This run uses the ASAP7 PDK with modified .lib files. The gates' delay, capacitance and power values were changed, so the results differ from those of the original ASAP7. The other PDK files (.lef, .gds, wire RC) are unchanged.

### config.mk
export PLATFORM = asap7
export DESIGN_NAME = serial_sub
export DESIGN_NICKNAME = d
export VERILOG_FILES = /design/src/rtl/serial_sub.sv
export SDC_FILE = /design/constraint.sdc
export NUM_CORES = 1
export LEC_CHECK = 0
export ABC_AREA = 0
export BUFFER_PORTS_ARGS = -buffer_cell BUFx3_ASAP7_75t_R
export CORE_MARGIN = 1
export CORE_UTILIZATION = 50
export CORNER = TC
export DETAILED_ROUTE_END_ITERATION = 8
export PLACE_DENSITY_LB_ADDON = 0.15
export SYNTH_ARGS = -nofsm -noshare
export SYNTH_HDL_FRONTEND = slang
export SYNTH_SLANG_ARGS = --single-unit
export TC_NLDM_LIB_FILES = /design/modified/asap7sc7p5t_AO_RVT_TT_nldm_211120.lib /design/modified/asap7sc7p5t_INVBUF_RVT_TT_nldm_220122.lib /design/modified/asap7sc7p5t_OA_RVT_TT_nldm_211120.lib /design/modified/asap7sc7p5t_SIMPLE_RVT_TT_nldm_211120.lib /design/modified/asap7sc7p5t_SEQ_RVT_TT_nldm_220123.lib
### constraint.sdc
# times in ps, capacitances in fF
create_clock -name clk -period 240 [get_ports clk]
set_clock_uncertainty 20 [all_clocks]
set_input_delay 12 -clock clk [delete_from_list [all_inputs] [get_ports clk]]
set_output_delay 12 -clock clk [all_outputs]
set_load 0.5 [all_outputs]
### src/rtl/serial_sub.sv
// serial_sub: bit-serial ripple-borrow subtractor.
// Computes Diff = A - B - Bin one bit per clock, LSB first, through a single
// full-subtractor cell. A start/done handshake brackets each operation. Diff,
// Bout and V are updated together at the completion edge and are held until
// the next completion edge.
module serial_sub #(
  parameter int WIDTH = 8
) (
  input  logic             clk,
  input  logic             rst_n,
  input  logic             start,
  input  logic [WIDTH-1:0] A,
  input  logic [WIDTH-1:0] B,
  input  logic             Bin,
  output logic             busy,
  output logic             done,
  output logic [WIDTH-1:0] Diff,
  output logic             Bout,
  output logic             V
);

  localparam int CW = (WIDTH > 2) ? $clog2(WIDTH) : 1;
  localparam logic [CW-1:0] LAST_BIT = CW'(WIDTH - 1);

  typedef enum logic {
    IDLE,
    RUN
  } state_t;

  state_t state, state_nxt;

  // Operand shift registers. Both shift right, so the current bit is at [0].
  logic [WIDTH-1:0] a_sh;
  logic [WIDTH-1:0] b_sh;
  // Difference bits collected so far. Each new bit enters at the top, so after
  // WIDTH-1 steps d0 sits at bit 0. The final bit is appended combinationally.
  logic [WIDTH-2:0] res_sh;
  logic [WIDTH-1:0] res_next;
  logic             brw;
  logic [CW-1:0]    cnt;

  // FSM control strobes.
  logic load;
  logic step;
  logic last;

  // Full-subtractor cell outputs.
  logic a_k;
  logic b_k;
  logic d_bit;
  logic brw_nxt;

  // State register.
  always_ff @(posedge clk or negedge rst_n) begin
    if (!rst_n) begin
      state <= IDLE;
    end else begin
      state <= state_nxt;
    end
  end

  // Next-state logic and datapath strobes. A start is only looked at in IDLE,
  // which covers the done cycle, so back-to-back starts are accepted.
  always_comb begin
    state_nxt = state;
    load      = 1'b0;
    step      = 1'b0;
    last      = 1'b0;
    case (state)
      IDLE: begin
        if (start) begin
          load      = 1'b1;
          state_nxt = RUN;
        end
      end
      RUN: begin
        step = 1'b1;
        if (cnt == LAST_BIT) begin
          last      = 1'b1;
          state_nxt = IDLE;
        end
      end
      default: begin
        state_nxt = IDLE;
      end
    endcase
  end

  assign busy = (state == RUN);

  // Single full-subtractor cell working on the current operand bits.
  always_comb begin
    a_k      = a_sh[0];
    b_k      = b_sh[0];
    d_bit    = a_k ^ b_k ^ brw;
    brw_nxt  = (~a_k & b_k) | (~(a_k ^ b_k) & brw);
    res_next = {d_bit, res_sh};
  end

  // Operand shift registers, borrow flop, bit counter and partial result.
  always_ff @(posedge clk or negedge rst_n) begin
    if (!rst_n) begin
      a_sh   <= '0;
      b_sh   <= '0;
      res_sh <= '0;
      brw    <= 1'b0;
      cnt    <= '0;
    end else if (load) begin
      a_sh   <= A;
      b_sh   <= B;
      brw    <= Bin;
      cnt    <= '0;
    end else if (step) begin
      a_sh   <= a_sh >> 1;
      b_sh   <= b_sh >> 1;
      res_sh <= res_next[WIDTH-1:1];
      brw    <= brw_nxt;
      cnt    <= cnt + CW'(1);
    end
  end

  // Result registers and done pulse, updated only at the completion edge.
  // At the last step a_k/b_k are the operand sign bits and d_bit is the result
  // sign bit, so overflow needs no extra storage.
  always_ff @(posedge clk or negedge rst_n) begin
    if (!rst_n) begin
      Diff <= '0;
      Bout <= 1'b0;
      V    <= 1'b0;
      done <= 1'b0;
    end else begin
      done <= last;
      if (last) begin
        Diff <= res_next;
        Bout <= brw_nxt;
        V    <= (a_k != b_k) & (d_bit != a_k);
      end
    end
  end

endmodule

### asap7_excerpts/config.mk
# Excerpt of asap7/config.mk
# The design's config.mk overrides what is set with ?=.
export DONT_USE_CELLS          = *x1p*_ASAP7* *xp*_ASAP7*
export DONT_USE_CELLS          += SDF* ICG*
export MIN_ROUTING_LAYER       ?= M2
export MIN_CLK_ROUTING_LAYER   ?= M4
export MAX_ROUTING_LAYER       ?= M7
### asap7_excerpts/tech.lef
# Excerpt of asap7/lef/asap7_tech_1x_201209.lef
LAYER M2
  TYPE ROUTING ;
  DIRECTION HORIZONTAL ;
  WIDTH 0.018 ;
  PITCH 0.045 0.036 ;
END M2
LAYER M3
  TYPE ROUTING ;
  DIRECTION VERTICAL ;
  PITCH 0.036 ;
  WIDTH 0.018 ;
END M3
LAYER M4
  TYPE ROUTING ;
  DIRECTION HORIZONTAL ;
  PITCH 0.048 ;
  WIDTH 0.024 ;
END M4
LAYER M5
  TYPE ROUTING ;
  DIRECTION VERTICAL ;
  PITCH 0.048 ;
  WIDTH 0.024 ;
END M5
LAYER M6
  TYPE ROUTING ;
  DIRECTION HORIZONTAL ;
  PITCH 0.064 ;
  WIDTH 0.032 ;
END M6
LAYER M7
  TYPE ROUTING ;
  DIRECTION VERTICAL ;
  PITCH 0.064 ;
  WIDTH 0.032 ;
  TYPE ROUTING ;
  DIRECTION VERTICAL ;
END M7
# Excerpt of asap7/lef/asap7sc7p5t_28_R_1x_220121a.lef
SITE asap7sc7p5t
  CLASS CORE ;
  SIZE 0.054 BY 0.270 ;
END asap7sc7p5t
### asap7_excerpts/setRC.tcl
# Excerpt of asap7/setRC.tcl
# kohm/um and fF/um, for estimates until the routed wires are extracted.
set_layer_rc -layer M2 -resistance 4.62311E-02 -capacitance 1.84542E-01
set_layer_rc -layer M3 -resistance 3.63251E-02 -capacitance 1.53955E-01
set_layer_rc -layer M4 -resistance 2.03083E-02 -capacitance 1.89434E-01
set_layer_rc -layer M5 -resistance 1.93005E-02 -capacitance 1.71593E-01
set_layer_rc -layer M6 -resistance 1.18619E-02 -capacitance 1.76146E-01
set_layer_rc -layer M7 -resistance 1.25311E-02 -capacitance 1.47030E-01
set_wire_rc -signal -resistance 3.23151E-02 -capacitance 1.73323E-01
set_wire_rc -clock -resistance 5.13971E-02 -capacitance 1.44549E-01
### asap7_excerpts/modified/cells.lib
/* modified .lib: these are not the original PDK's values */
/* Excerpt of the modified library that the flow read. Cells: for some kinds of gate, the type with
   the most total area after synthesis of run 1. Some cells of the worst setup path after synthesis
   of run 1 are included. Some of that path's arcs have their delay table, with only the index
   points near the path's slews and loads. Where several tables fit an arc's edges, the slowest sets
   its delay; tables that set no delay on this path are left out. Further tables are examples, with
   their first few index points only. Units and nominal conditions, the same in each file, are given
   once. Other cells, attributes and tables are omitted. */
/* /design/modified/asap7sc7p5t_AO_RVT_TT_nldm_211120.lib (modified) */
library (asap7sc7p5t_AO_RVT_TT_nldm_211120) {
  delay_model : table_lookup;
  capacitive_load_unit (1,ff);
  leakage_power_unit : "1pW";
  time_unit : "1ps";
  voltage_unit : "1V";
  input_threshold_pct_fall : 50;
  input_threshold_pct_rise : 50;
  nom_voltage : 0.7;
  output_threshold_pct_fall : 50;
  output_threshold_pct_rise : 50;
  slew_lower_threshold_pct_fall : 10;
  slew_lower_threshold_pct_rise : 10;
  slew_upper_threshold_pct_fall : 90;
  slew_upper_threshold_pct_rise : 90;
  lu_table_template (delay_template_7x7_x1) {
    variable_1 : input_net_transition;
    variable_2 : total_output_net_capacitance;
  }
  power_lut_template (power_template_7x7_x1) {
    variable_1 : input_transition_time;
    variable_2 : total_output_net_capacitance;
  }
  cell (AOI21x1_ASAP7_75t_R) {
    area : 0.11664;
    leakage_power () {
      value : 192.978;
    }
    pin (Y) {
      direction : output;
      function : "(!A1 * !B) + (!A2 * !B)";
      timing () {
        related_pin : "B";
        timing_sense : negative_unate;
        timing_type : combinational;
        when : "(A1 * !A2)";
        cell_rise (delay_template_7x7_x1) {
          index_1 ("10, 20");
          index_2 ("0.36, 0.72");
          values ( \
            "8.5529, 9.7559", \
            "10.854, 12.3509" \
          );
        }
      }
      internal_power () {
        related_pin : "B";
        when : "(!A1 * !A2)";
        rise_power (power_template_7x7_x1) {
          index_1 ("5, 10, 20");
          index_2 ("0.36, 0.72");
          values ( \
            "0.464192, 0.471415", \
            "0.453679, 0.462662", \
            "0.4532, 0.453088" \
          );
        }
      }
    }
    pin (A1) {
      direction : input;
      capacitance : 1.00127;
    }
    pin (A2) {
      direction : input;
      capacitance : 0.86696;
    }
    pin (B) {
      direction : input;
      capacitance : 1.02093;
    }
  }
}
/* /design/modified/asap7sc7p5t_INVBUF_RVT_TT_nldm_220122.lib (modified) */
library (asap7sc7p5t_INVBUF_RVT_TT_nldm_211120) {
  lu_table_template (delay_template_7x7_x1) {
    variable_1 : input_net_transition;
    variable_2 : total_output_net_capacitance;
  }
  cell (BUFx12f_ASAP7_75t_R) {
    area : 0.26244;
    leakage_power () {
      value : 1015;
    }
    pin (Y) {
      direction : output;
      function : "A";
    }
    pin (A) {
      direction : input;
      capacitance : 2.64745;
    }
  }
  cell (BUFx3_ASAP7_75t_R) {
    area : 0.08748;
    pin (Y) {
      direction : output;
      function : "A";
      timing () {
        related_pin : "A";
        timing_sense : positive_unate;
        timing_type : combinational;
        cell_fall (delay_template_7x7_x1) {
          index_1 ("40, 80");
          index_2 ("2.88, 5.76, 11.52, 23.04");
          values ( \
            "27.1963, 30.6319, 36.5926, 47.7764", \
            "34.9838, 38.6199, 44.7844, 56.078" \
          );
        }
      }
    }
    pin (A) {
      direction : input;
      capacitance : 0.711437;
    }
  }
  cell (INVx1_ASAP7_75t_R) {
    area : 0.04374;
    leakage_power () {
      value : 65.4833;
    }
    pin (Y) {
      direction : output;
      function : "!A";
      timing () {
        related_pin : "A";
        timing_sense : negative_unate;
        timing_type : combinational;
        cell_rise (delay_template_7x7_x1) {
          index_1 ("5, 10, 20");
          index_2 ("0.72, 1.44");
          values ( \
            "5.87108, 8.36506", \
            "7.39446, 9.87351", \
            "9.85422, 12.9783" \
          );
        }
      }
    }
    pin (A) {
      direction : input;
      capacitance : 0.644725;
    }
  }
}
/* /design/modified/asap7sc7p5t_OA_RVT_TT_nldm_211120.lib (modified) */
library (asap7sc7p5t_OA_RVT_TT_nldm_211120) {
  lu_table_template (delay_template_7x7_x1) {
    variable_1 : input_net_transition;
    variable_2 : total_output_net_capacitance;
  }
  cell (OA211x2_ASAP7_75t_R) {
    area : 0.11664;
    leakage_power () {
      value : 256.683;
    }
    pin (Y) {
      direction : output;
      function : "(A1 * B * C) + (A2 * B * C)";
      timing () {
        related_pin : "C";
        timing_sense : positive_unate;
        timing_type : combinational;
        when : "(A1 * A2 * B)";
        cell_fall (delay_template_7x7_x1) {
          index_1 ("20, 40");
          index_2 ("1.44, 2.88");
          values ( \
            "46.3144, 50.7959", \
            "54.7514, 59.2263" \
          );
        }
      }
    }
    pin (A1) {
      direction : input;
      capacitance : 0.42464;
    }
    pin (A2) {
      direction : input;
      capacitance : 0.44971;
    }
    pin (B) {
      direction : input;
      capacitance : 0.342616;
    }
    pin (C) {
      direction : input;
      capacitance : 0.351875;
    }
  }
}
/* /design/modified/asap7sc7p5t_SIMPLE_RVT_TT_nldm_211120.lib (modified) */
library (asap7sc7p5t_SIMPLE_RVT_TT_nldm_211120) {
  lu_table_template (delay_template_7x7_x1) {
    variable_1 : input_net_transition;
    variable_2 : total_output_net_capacitance;
  }
  power_lut_template (power_template_7x7_x1) {
    variable_1 : input_transition_time;
    variable_2 : total_output_net_capacitance;
  }
  cell (AND2x2_ASAP7_75t_R) {
    area : 0.08748;
    leakage_power () {
      value : 226.177;
    }
    pin (Y) {
      direction : output;
      function : "(A * B)";
      timing () {
        related_pin : "A";
        timing_sense : positive_unate;
        timing_type : combinational;
        cell_rise (delay_template_7x7_x1) {
          index_1 ("5, 10");
          index_2 ("1.44, 2.88, 5.76");
          values ( \
            "13.1465, 15.5707, 19.7825", \
            "13.9659, 16.3828, 20.6109" \
          );
        }
      }
    }
    pin (A) {
      direction : input;
      capacitance : 0.391494;
    }
    pin (B) {
      direction : input;
      capacitance : 0.426321;
    }
  }
  cell (FAx1_ASAP7_75t_R) {
    area : 0.20412;
    leakage_power () {
      value : 239.774;
    }
    pin (CON) {
      direction : output;
      function : "(!A * !B) + (!A * !CI) + (!B * !CI)";
      timing () {
        related_pin : "A";
        timing_sense : negative_unate;
        timing_type : combinational;
        cell_rise (delay_template_7x7_x1) {
          index_1 ("5, 10");
          index_2 ("0.72, 1.44, 2.88");
          values ( \
            "15.932, 20.6056, 29.9017", \
            "17.2591, 21.9773, 31.262" \
          );
        }
      }
    }
    pin (SN) {
      direction : output;
      function : "(A * B * !CI) + (A * !B * CI) + (!A * B * CI) + (!A * !B * !CI)";
    }
    pin (A) {
      direction : input;
      capacitance : 1.49811;
    }
    pin (B) {
      direction : input;
      capacitance : 1.6373;
    }
    pin (CI) {
      direction : input;
      capacitance : 1.22546;
    }
  }
  cell (NAND2x1_ASAP7_75t_R) {
    area : 0.08748;
    leakage_power () {
      value : 126.817;
    }
    pin (Y) {
      direction : output;
      function : "(!A) + (!B)";
      timing () {
        related_pin : "A";
        timing_sense : negative_unate;
        timing_type : combinational;
        cell_rise (delay_template_7x7_x1) {
          index_1 ("5, 10");
          index_2 ("0.72, 1.44");
          values ( \
            "8.50922, 10.9399", \
            "9.91585, 12.4263" \
          );
        }
      }
      internal_power () {
        related_pin : "B";
        rise_power (power_template_7x7_x1) {
          index_1 ("5, 10, 20");
          index_2 ("0.72, 1.44");
          values ( \
            "0.24043, 0.249994", \
            "0.230971, 0.238464", \
            "0.221614, 0.227316" \
          );
        }
      }
    }
    pin (A) {
      direction : input;
      capacitance : 1.03969;
    }
    pin (B) {
      direction : input;
      capacitance : 1.03985;
    }
  }
  cell (NOR2x1_ASAP7_75t_R) {
    area : 0.08748;
    leakage_power () {
      value : 91.0897;
    }
    pin (Y) {
      direction : output;
      function : "(!A * !B)";
      timing () {
        related_pin : "A";
        timing_sense : negative_unate;
        timing_type : combinational;
        cell_rise (delay_template_7x7_x1) {
          index_1 ("5, 10");
          index_2 ("0.72, 1.44");
          values ( \
            "7.69181, 10.017", \
            "8.93795, 11.2815" \
          );
        }
      }
    }
    pin (A) {
      direction : input;
      capacitance : 1.07146;
    }
    pin (B) {
      direction : input;
      capacitance : 1.08838;
    }
  }
  cell (OR2x2_ASAP7_75t_R) {
    area : 0.08748;
    leakage_power () {
      value : 192.238;
    }
    pin (Y) {
      direction : output;
      function : "(A) + (B)";
      timing () {
        related_pin : "A";
        timing_sense : positive_unate;
        timing_type : combinational;
        cell_rise (delay_template_7x7_x1) {
          index_1 ("5, 10");
          index_2 ("1.44, 2.88, 5.76");
          values ( \
            "10.6534, 12.5959, 16.0709", \
            "11.6692, 13.6209, 17.0975" \
          );
        }
      }
    }
    pin (A) {
      direction : input;
      capacitance : 0.476314;
    }
    pin (B) {
      direction : input;
      capacitance : 0.489518;
    }
  }
  cell (TIEHIx1_ASAP7_75t_R) {
    area : 0.04374;
    leakage_power () {
      value : 1.29771;
    }
    pin (H) {
      direction : output;
      function : "1";
    }
  }
}
/* /design/modified/asap7sc7p5t_SEQ_RVT_TT_nldm_220123.lib (modified) */
library (asap7sc7p5t_SEQ_RVT_TT_nldm_220123) {
  lu_table_template (delay_template_7x7) {
    variable_1 : input_net_transition;
    variable_2 : total_output_net_capacitance;
  }
  power_lut_template (passive_power_template_7x1) {
    variable_1 : input_transition_time;
  }
  cell (DFFASRHQNx1_ASAP7_75t_R) {
    area : 0.37908;
    leakage_power () {
      value : 305.868;
    }
    pin (QN) {
      direction : output;
      function : "IQN";
      timing () {
        related_pin : "CLK";
        timing_sense : non_unate;
        timing_type : rising_edge;
        cell_fall (delay_template_7x7) {
          index_1 ("5, 10, 20");
          index_2 ("1.44, 2.88, 5.76");
          values ( \
            "63.365, 73.2655, 87.9034", \
            "65.2451, 75.1505, 89.7882", \
            "68.9064, 78.8138, 93.4541" \
          );
        }
      }
    }
    pin (CLK) {
      direction : input;
      capacitance : 0.421238;
      internal_power () {
        when : "(!D * !RESETN * !SETN * !QN)";
        rise_power (passive_power_template_7x1) {
          index_1 ("5, 10");
          values ( \
            "0.437903, 0.433137" \
          );
        }
      }
    }
    pin (D) {
      direction : input;
      capacitance : 0.511128;
    }
    pin (RESETN) {
      direction : input;
      capacitance : 0.673209;
    }
    pin (SETN) {
      direction : input;
      capacitance : 0.9823;
    }
    ff (IQN,IQNN) {
      clear : "!SETN";
      clocked_on : "CLK";
      next_state : "!D";
      preset : "!RESETN";
    }
  }
}
# results with the modified .lib
; Word level (Yosys, flattened, before mapping)
; Cells that the tools add are included.
[word_totals]
reg_bits = 39
latch_bits = 0
mem_bits_rw = 0
romBits = 0
input_bits = 20
n_memories = 0
[classes]
addsub = 1
multipliers = 0
div = 0
order_cmp = 0
eq_ne = 3
shift = 0
muxes = 15
n_bitwise = 10
n_reduce_logical = 2
[ops]
columns = cell, n
row1 = 8-bit two-way mux, 4
row2 = 1-bit two-way mux, 8
row3 = 3-bit two-way mux, 2
row4 = 1-bit inverter, 4
row5 = 3-bit by 1-bit adder with 3-bit output (second input constant), 1
row6 = 1-bit bitwise AND, 3
row7 = 3-bit == test (second input constant), 1
row8 = 1-bit != test, 2
row9 = 1-bit one-hot mux with 2 select lines, 1
row10 = 2-bit AND reduction, 1
row11 = 2-bit nonzero test, 1
row12 = 1-bit XOR, 2
row13 = 1-bit OR, 1

; Longest topological paths before layout
; Gate-level depths: netlist of run 1.
[depth]
depth_word = 6
mapped_depth = 5
mapped_depth_nobuf = 3

; Worst setup path after synthesis of run 1
; OpenSTA, ideal clock, no wires.
[synth_timing]
kind = register -> register
from = register state (netlist: busy)
to = register a_sh[5]
setup_time_ps = 24.4
t_arrival_ps = 171.9
slack_ps = 23.7
path_stages_with_launch = 4
n_path_buf = 1
period_less_slack_ps = 216.3
cell_sequence = DFFASRHQNx1 > BUFx3 > OA211x2 > AOI21x1
[synth_between]
elab_chain_len = 2
word_cells_on_any_way = 4
classes_between = 3 x mux / 1 x reduce/logical
[synth_lines]
columns = element, line_no
row1 = "start, declared", 30  ; state_t state, state_nxt;
row2 = "start signal, assigned", 58  ; state <= state_nxt;
row3 = 1-bit two-way mux, 69  ; case (state)
row4 = 8-bit two-way mux / 2-bit nonzero test (equally long branches), n/a
row5 = "end signal, assigned", 114  ; a_sh <= a_sh >> 1;
row6 = "end, declared", 33  ; logic [WIDTH-1:0] a_sh;
; Several ways; a longest one is shown, not always the timed one.
; A chain may end at the register's enable or synchronous reset.

; Worst setup path in the final report of run 1
[layout_timing]
from = register state (netlist: busy)
to = register b_sh[4]
[layout_between]
elab_chain_len = 2
word_cells_on_any_way = 4
classes_between = 3 x mux / 1 x reduce/logical
[layout_lines]
columns = element, line_no
row1 = 1-bit two-way mux, 69
row2 = 8-bit two-way mux / 2-bit nonzero test (equally long branches), n/a
row3 = "end signal, assigned", 115  ; b_sh <= b_sh >> 1;
row4 = "end, declared", 34  ; logic [WIDTH-1:0] b_sh;
; Several ways; a longest one is shown, not always the timed one.

; The excerpt's cells in the synthesized netlist of run 1
[synth_cells_by_type]
columns = cell_type, n, area_um2
row1 = DFFASRHQNx1, 39, 14.784
row2 = NAND2x1, 24, 2.100
row3 = AOI21x1, 15, 1.750
row4 = OA211x2, 15, 1.750
row5 = INVx1, 24, 1.050
row6 = OR2x2, 8, 0.700
row7 = AND2x2, 6, 0.525
row8 = BUFx12f, 2, 0.525
row9 = NOR2x1, 3, 0.262
row10 = FAx1, 1, 0.204
row11 = BUFx3, 2, 0.175
row12 = TIEHIx1, 1, 0.044
row13 = types not in the excerpt (12), 36, 3.835
row14 = all cells, 176, 27.702

; Worst setup path after synthesis of run 1, arc by arc
; OpenSTA, ideal clock, no wires.
[synth_launch]
kind = register -> register
launch_clock_arrival_ps = 0.0
[synth_path_arcs]
columns = cell_type, arc, edges, in_slew_ps, output_load_fF, cell_delay_ps, t_out_ps
row1 = DFFASRHQNx1, CLK to QN, rise to fall, 0.0, 4.74, 80.8, 80.8
row2 = BUFx3, A to Y, fall to fall, 54.5, 7.65, 35.5, 116.4
row3 = OA211x2, C to Y, fall to fall, 20.3, 1.02, 45.1, 161.5
row4 = AOI21x1, B to Y, fall to rise, 15.6, 0.51, 10.4, 171.9
[synth_path_end]
t_arrival_ps = 171.9
required_ps = 195.6
slack_ps = 23.7

# results with the modified .lib
==> results of run 1 <==
==> flip-flops by register name (all words and copies together) (netlist names) <==
register  cells
Bout          1
done          1
a_sh          8
Diff          8
busy          1
res_sh        7
brw           1
cnt           3
b_sh          8
V             1
==> cell usage after synthesis <==
master / instances / area share
OA21x2: 12 / 0.044
AND3x1: 2 / 0.0063
FAx1: 1 / 0.0074
AO32x1: 1 / 0.0042
BUFx12f: 2 / 0.019
OR3x1: 1 / 0.0032
OA211x2: 15 / 0.063
AOI21x1: 15 / 0.063
BUFx6f: 1 / 0.0053
INVx2: 1 / 0.0021
NOR2x1: 3 / 0.0095
AND2x2: 6 / 0.019
AO31x2: 2 / 0.017
TIEHIx1: 1 / 0.0016
INVx3: 1 / 0.0026
OA31x2: 2 / 0.016
AO21x1: 5 / 0.016
OR2x2: 8 / 0.025
BUFx2: 7 / 0.018
DFFASRHQNx1: 39 / 0.53
INVx1: 24 / 0.038
NAND2x1: 24 / 0.076
BUFx3: 2 / 0.0063
OR4x1: 1 / 0.0037
==> repair_timing <==
action                                 CTS  global route
setup endpoints to repair                1             0
setup buffers                            3             0
endpoints found under the hold margin   57             0
hold buffers                            58             0
gates resized for setup                  4             0
==> through the flow <==
step | util | setup slack (ps) | cells | hold slack, ps | instance area, um2
finish | 0.706 | 11.1 | 361 | 11.1 | 38.1
global route | 0.706 | 3.88 | 361 | 11.0 | 38.1
CTS | 0.706 | 11.8 | 361 | 10.3 | 38.1
detailed placement | 0.606 | 27.9 | 291 | 4.32 | 32.7
global placement | 0.606 | 31.0 | 291 | 4.31 | 32.7
floorplan | - | 23.7 | 214 | -31.1 | 29.4
==> final timing paths <==
path                               from  endpoint  slack, ps  cells past startpoint
worst max register to register     busy   b_sh[4]         11                      4
worst max-delay path               busy   b_sh[4]         11                      4
worst min register to register  a_sh[2]   a_sh[1]         32                      1
min in group clk                  start   b_sh[3]         11                      4
worst min-delay path              rst_n      done         11                      5
max in group asynchronous         rst_n    cnt[0]        154                      5
==> worst min-delay path, cell delays in order <==
cell and delay, ps:
BUFx2 12, BUFx2 14, BUFx2 14, BUFx3 13
BUFx2 58
==> per-layer routing <==
metal  vias to the layer above  GRT usage  part of all wire
M7                           -          0                 0
M6                           0          0                 0
M5                           0     0.0246             0.028
M4                          17     0.0296              0.10
M3                         106      0.158              0.51
M2                        1106      0.159              0.36
M1                         785          -                 -
==> power groups by stage <==
stage | clock (mW) | sequential (mW) | combinational, mW
2_1_floorplan | 0 | 0.592 | 0.317
3_3_place_gp | 0 | 0.599 | 0.379
3_5_place_dp | 0 | 0.598 | 0.383
4_1_cts | 0.103 | 0.588 | 0.419
5_1_grt | 0.108 | 0.594 | 0.439
6_report | 0.102 | 0.588 | 0.419
==> kinds of logic after synthesis <==
logic type | synth area share
AO/OA/AOI/OAI | 0.223
buffers and inverters | 0.0916
adder cells (fa/ha/maj) | 0.00737
flip-flops | 0.534
AND/OR/NAND/NOR | 0.143
other | 0.00158
==> cell type report <==
cell class | count | area share
Clock buffer | 6 | 0.0142
Inverter | 26 | 0.0310
Clock inverter | 2 | 0.00345
Tie cell | 39 | 0.0448
Tap cell | 54 | 0.0413
Sequential cell | 39 | 0.388
Timing Repair Buffer | 97 | 0.206
Multi-Input combinational cell | 98 | 0.271
==> flow_summary.toml, run 1 <==
[status]
status = "finished clean"

[timing]
worst_slew_pin_slew_ps = 138
period_minus_slack_ps = 229
max_slew_margin = 0.569
fmax_mhz = 4370
slew_violations = 0
fin_crit_sh = 0.954
finalSetupViolations = 0
fin_setup_tns_ps = 0
rsz0062_at_grt = "no"
hold_violations = 0

[cts]
clkLatencyLatePin_ps = 48
cts.sinks = 39
clk_pin_slew_ps = 32
cts_made_buffers = 5
clock-root-buffer = "BUFx2"
tritoncts = "built"
h-tree-depth = 2
clk_path_buf_depth = 2

[power_and_ir_drop]
comb_power_share = 0.378
power.internal_uw = 832
net-switching-power_uw = 277
seqPwrFrac = 0.530
switching_share = 0.250
total_power_mw = 1.11
p_leak_nw = 34.4
power_density_nw_per_um2 = 29100
power.share.clock = 0.092
vdd_drop_max_mv = 6.48

[logic_synthesis]
syn-instance-count = 176
yosysWarnings = 1
yosysSeqAreaShare = 0.534
synth_cell_types = 24
ys_ff_latch = 39
synth_area_per_cell_um2 = 0.157
syn_area_um2 = 27.7

[grt]
grt_overflow = 0
grt_pass1_vias = 1927
grt_max_degree = 40
grt_pass1_wl_um = 858
grt_use_total = 0.0760

[final_layout]
seq_area_um2 = 14.8
final_common_cell = "BUFx2"
antennaDiodeCount = 0
multi_input_area_um2 = 10.3
mostFrequentLayoutCells = "BUFx2, DFFASRHQNx1, TIEHIx1, BUFx3"
nFillCells = 290
nets = 327
drive_above_1_share = 0.495
areaGrowthSynthToFinish_pct = 37.5

[critical_path]
crit_family = "flip-flops"
crit_required_ps = 250
crit_fanout = 16
cp_data_arrival_time_ps = 239
cp_cell_sequence = "BUFx10 > BUFx3 > OA211x2 > AOI21x1"
critPathLaunchType = "register"
max_stage_delay_ps = 77
path_buf_inv = 2
worstSetupEndpointType = "register"
worstSetupPathType = "reg -> reg"
cpMaxStageDelayCell = "DFFASRHQNx1"

[die]
io_pins = 32
fp.dieW_um = 9.44
num_rows = 27
die_area_um2 = 89.2
start_util = 0.514
die_y_um = 9.44
coreArea_um2 = 53.9

[detailed_routing]
vias_per_cell = 5.58
drc = 0
drt-total-wl_um = 496
first_pass_iters = 3
drt-initial-drc-count = 39
postRouteAntennaNets = 0
vias = 2014
wl_m2_um = 179
wl_m4_um = 51
wl_per_cell_um = 1.37
wl_m3_um = 251

[place]
hpwl_um = 291
io_buffers = 31
place_congestion = 0.508

[min_path]
hold_class = "in -> async"

[run]
drv_cap = 0
Note: power is estimated with default switching activity, not from simulation.
==> run 2: changes to the inputs <==
==> constraint.sdc (replaced) <==
# times in ps, capacitances in fF
create_clock -name clk -period 285 [get_ports clk]
set_clock_uncertainty 20 [all_clocks]
set_input_delay 14.25 -clock clk [delete_from_list [all_inputs] [get_ports clk]]
set_output_delay 14.25 -clock clk [all_outputs]
set_load 0.5 [all_outputs]
# results with the modified .lib
==> flow_summary.toml, run 2 (synthesized netlist as in run 1, its figures left out) <==
[status]
status = "finished clean"

[critical_path]
max_stage_delay_ps = 97
worstSetupEndpointType = "primary output"
crit_family = "flip-flops"
cp_data_arrival_time_ps = 225
crit_fanout = 16
cp_cell_sequence = "BUFx6f > INVx2 > BUFx3"
cpMaxStageDelayCell = "DFFASRHQNx1"
path_buf_inv = 3
worstSetupPathType = "reg -> out"
crit_required_ps = 251
critPathLaunchType = "register"

[cts]
cts_setup_buffers = 0
tritoncts = "built"
clkLatencyLatePin_ps = 50
h-tree-depth = 2
clk_path_buf_depth = 2
cts.sinks = 39
clock-root-buffer = "BUFx2"
cts_made_buffers = 5
clk_pin_slew_ps = 31

[final_layout]
antennaDiodeCount = 0
final_area_um2 = 37.2
mostFrequentLayoutCells = "BUFx2, DFFASRHQNx1, TIEHIx1, BUFx3"
post-route-util = 0.690
final_common_cell = "BUFx2"
layoutNonFillerInstCount = 353
nets = 319
largestRegisters = "Diff (8), a_sh (8), b_sh (8)"
areaGrowthSynthToFinish_pct = 34.4
drive_above_1_share = 0.482
nFillCells = 300

[timing]
finalSetupViolations = 0
max_slew_margin = 0.546
worst_slew_pin_slew_ps = 145
fin_setup_tns_ps = 0
rsz0062_at_grt = "no"
hold_violations = 0
fmax_mhz = 3860
worst_slack_ps = 25.7
fin_crit_sh = 0.910
holdWs_ps = 5.83
slew_violations = 0
period_minus_slack_ps = 259

[die]
start_util = 0.514
io_pins = 32
coreArea_um2 = 53.9
die_area_um2 = 89.2
die_y_um = 9.44
fp.dieW_um = 9.44
num_rows = 27

[detailed_routing]
drt-total-wl_um = 484
drc = 0
first_pass_iters = 3
vias = 1959
wl_per_cell_um = 1.37
drt-initial-drc-count = 25
postRouteAntennaNets = 0
vias_per_cell = 5.55

[place]
io_buffers = 31
placed_area_um2 = 32.7
dp.cells = 291
pre_cts_slack_ps = 49.4
place_congestion = 0.502
hpwl_um = 322

[grt]
grt_pass1_vias = 1965
gr-usage-m3 = 0.160
grt_pass1_wl_um = 852
grt_overflow = 0
grtUsagem2 = 0.148
grt_max_degree = 40
grt_use_total = 0.0744
gr-max-usage-layer = "M3"
use_m4 = 0.0315

[power_and_ir_drop]
p_leak_nw = 32.6
total_power_uw = 913
power_density_nw_per_um2 = 24500
vdd_drop_max_mv = 4.79

[run]
drv_cap = 0

[min_path]
hold_class = "in -> reg"
[run 2: changes by cell type in the layout (fill, tap and decap cells not counted)]
cell    previous run  this run
BUFx2             63        59
BUFx4              1         0
INVx2              2         1
INVx3              2         4
BUFx3             36        34
BUFx10             1         0
BUFx8              1         0
[run 2: where the power goes]
group / internal, mW / switching (mW) / total (mW)
combinational: 0.212 / 0.126 / 0.338
sequential: 0.445 / 0.0519 / 0.497
clock: 0.0246 / 0.0538 / 0.0784
total: 0.681 / 0.232 / 0.913
[run 2: layout make-up]
type                            count  area, um2  area share
Clock buffer                        5      0.365     0.00979
Clock inverter                      3      0.219     0.00588
Inverter                           26       1.18      0.0317
Multi-Input combinational cell     98       10.3       0.278
Sequential cell                    39       14.8       0.397
Tap cell                           54       1.57      0.0423
Tie cell                           39       1.71      0.0458
Timing Repair Buffer               89       7.06       0.190
[run 2: metal layers]
metal | vias up | wire, um
M1 | 769 | -
M2 | 1085 | 172
M3 | 89 | 252
M4 | 16 | 42
M5 | 0 | 16
M6 | 0 | 0
M7 | - | 0
[run 2: timing repair]
item,in CTS,in global routing
hold endpoints to repair,57,1
hold buffers,53,1
gates resized for setup,0,0
[run 2: worst min-delay path: stages]
cell     delay (ps)
BUFx2            13
BUFx3            14
BUFx2            15
NAND2x1           6
OA211x2          24
AOI21x1           7
[run 2: path summary, 6_finish.rpt]
path                         start       to  slack, ps  depth (start not counted)
hold / removal                B[5]  b_sh[5]          6                          6
hold reg to reg            a_sh[1]  a_sh[0]         32                          1
setup reg to reg              busy   cnt[1]         42                          4
min in group asynchronous    rst_n  Diff[5]          9                          5
setup / recovery              busy     busy         26                          3
max in group asynchronous    rst_n  b_sh[7]        190                          5
==> run 3: changes to the inputs <==
--- a/config.mk
+++ b/config.mk
@@ -10,7 +10,9 @@
 export CORE_MARGIN = 1
 export CORE_UTILIZATION = 50
 export CORNER = TC
+export CTS_BUF_LIST = BUFx16f_ASAP7_75t_R
 export DETAILED_ROUTE_END_ITERATION = 8
+export GPL_TIMING_DRIVEN = 0
 export PLACE_DENSITY_LB_ADDON = 0.15
 export SYNTH_ARGS = -nofsm -noshare
 export SYNTH_HDL_FRONTEND = slang
# results with the modified .lib
==> flow_summary.toml, run 3 (synthesized netlist as in run 1, its figures left out) <==
[status]
status = "finished clean"

[power_and_ir_drop]
power_density_nw_per_um2 = 27700
p_leak_nw = 34.4
vdd_drop_max_mv = 6.69

[final_layout]
antennaDiodeCount = 0
drive_above_1_share = 0.443
nets = 300
mostFrequentLayoutCells = "DFFASRHQNx1, TIEHIx1, BUFx2, BUFx3, INVx1"
areaGrowthSynthToFinish_pct = 34.9
largestRegisters = "Diff (8), a_sh (8), b_sh (8)"
final_area_um2 = 37.4

[timing]
fmax_mhz = 3750
fin_crit_sh = 0.937
worst_slew_pin_slew_ps = 139
slew_violations = 0
fin_setup_tns_ps = 0
rsz0062_at_grt = "no"
max_slew_margin = 0.565
period_minus_slack_ps = 267
hold_violations = 0
holdWs_ps = 3.88
finalSetupViolations = 0

[cts]
clock-root-buffer = "BUFx16f"
h-tree-depth = 2
clk_pin_slew_ps = 9
cts.sinks = 39
cts_resized = 0
tritoncts = "built"
clkLatencyLatePin_ps = 36
cts_made_buffers = 5
clk_path_buf_depth = 2
cts_setup_buffers = 0

[detailed_routing]
vias = 1885
wl_per_cell_um = 1.42
drc = 0
drt-initial-drc-count = 31
postRouteAntennaNets = 0
vias_per_cell = 5.64
drt-total-wl_um = 474
first_pass_iters = 3

[grt]
grt_max_degree = 40
grt_use_total = 0.0708
grt_overflow = 0
grt_pass1_vias = 1819
grt_pass1_wl_um = 807

[min_path]
hold_class = "in -> async"

[critical_path]
path_buf_inv = 3
max_stage_delay_ps = 94
critPathLaunchType = "register"
crit_required_ps = 251
cp_data_arrival_time_ps = 233
worstSetupEndpointType = "primary output"
worstSetupPathType = "reg -> out"
crit_family = "buffers and inverters"
crit_fanout = 10
cp_cell_sequence = "INVx2 > BUFx2 > BUFx3"
cpMaxStageDelayCell = "DFFASRHQNx1"

[place]
hpwl_um = 330
placed_area_um2 = 33.6
io_buffers = 30
place_congestion = 0.503

[die]
start_util = 0.514
fp.dieW_um = 9.44
die_area_um2 = 89.2
num_rows = 27
die_y_um = 9.44
coreArea_um2 = 53.9
io_pins = 32

[run]
drv_cap = 0
[run 3: cell types whose count changed in the layout (fill, tap and decap cells not counted), sizes merged]
| cell | before | now |
|---|---|---|
| BUF | 94 | 75 |
[run 3: per-stage QoR]
stage	instances	util	worst slack [ps]	total power [mW]
2_1_floorplan	214	-	68.7	0.765
4_1_cts	334	0.693	20.5	1.04
3_5_place_dp	298	0.622	49.2	0.838
5_1_grt	334	0.693	11.6	1.07
6_report	334	0.693	18.0	1.04
3_3_place_gp	298	0.622	50.5	0.832
[run 3: final timing paths]
check	to	cells past startpoint	start	slack, ps
min	Diff[5]	3	rst_n	4
max in group asynchronous	b_sh[2]	3	rst_n	209
min in group clk	b_sh[7]	3	B[7]	5
max	busy	3	busy	18
min reg2reg	a_sh[3]	1	a_sh[4]	37
max reg2reg	a_sh[4]	3	busy	48
[run 3: layer usage]
layer	global-route usage	wire length (um)	vias to the layer above	part of all wire
M1	-	-	731	-
M2	0.154	174	1037	0.37
M3	0.142	241	101	0.51
M4	0.0287	45	16	0.095
M5	0.0237	13	0	0.027
M6	0	0	0	0
M7	0	0	-	0
[run 3: timing repair]
action / in CTS / in global routing
endpoints found under the hold margin: 55 / 0
setup endpoints to repair: 0 / 0
hold buffers: 28 / 0
[run 3: worst register-to-register path: stages, from the launching register on]
cell	delay, ps
DFFASRHQNx1	94
BUFx3	42
OA211x2	48
AOI21x1	12
[run 3: power breakdown]
group          switching [mW]  leakage [nW]  internal [mW]
registers              0.0526          7.35          0.451
clock network          0.0657          3.37          0.128
logic                   0.126          23.7          0.214
[run 3: area by class of cell]
| cell class | instances | area [um2] |
|---|---|---|
| flip-flops and latches | 39 | 14.8 |
| clock inverters | 3 | 0.175 |
| plain buffers | 12 | 1.36 |
| fillers | 280 | 16.5 |
| inverters | 26 | 1.18 |
| tie cells | 39 | 1.71 |
| repair buffers | 58 | 4.67 |
| well taps | 54 | 1.57 |
| multi-input cells | 98 | 10.3 |
| clock buffers | 5 | 1.60 |
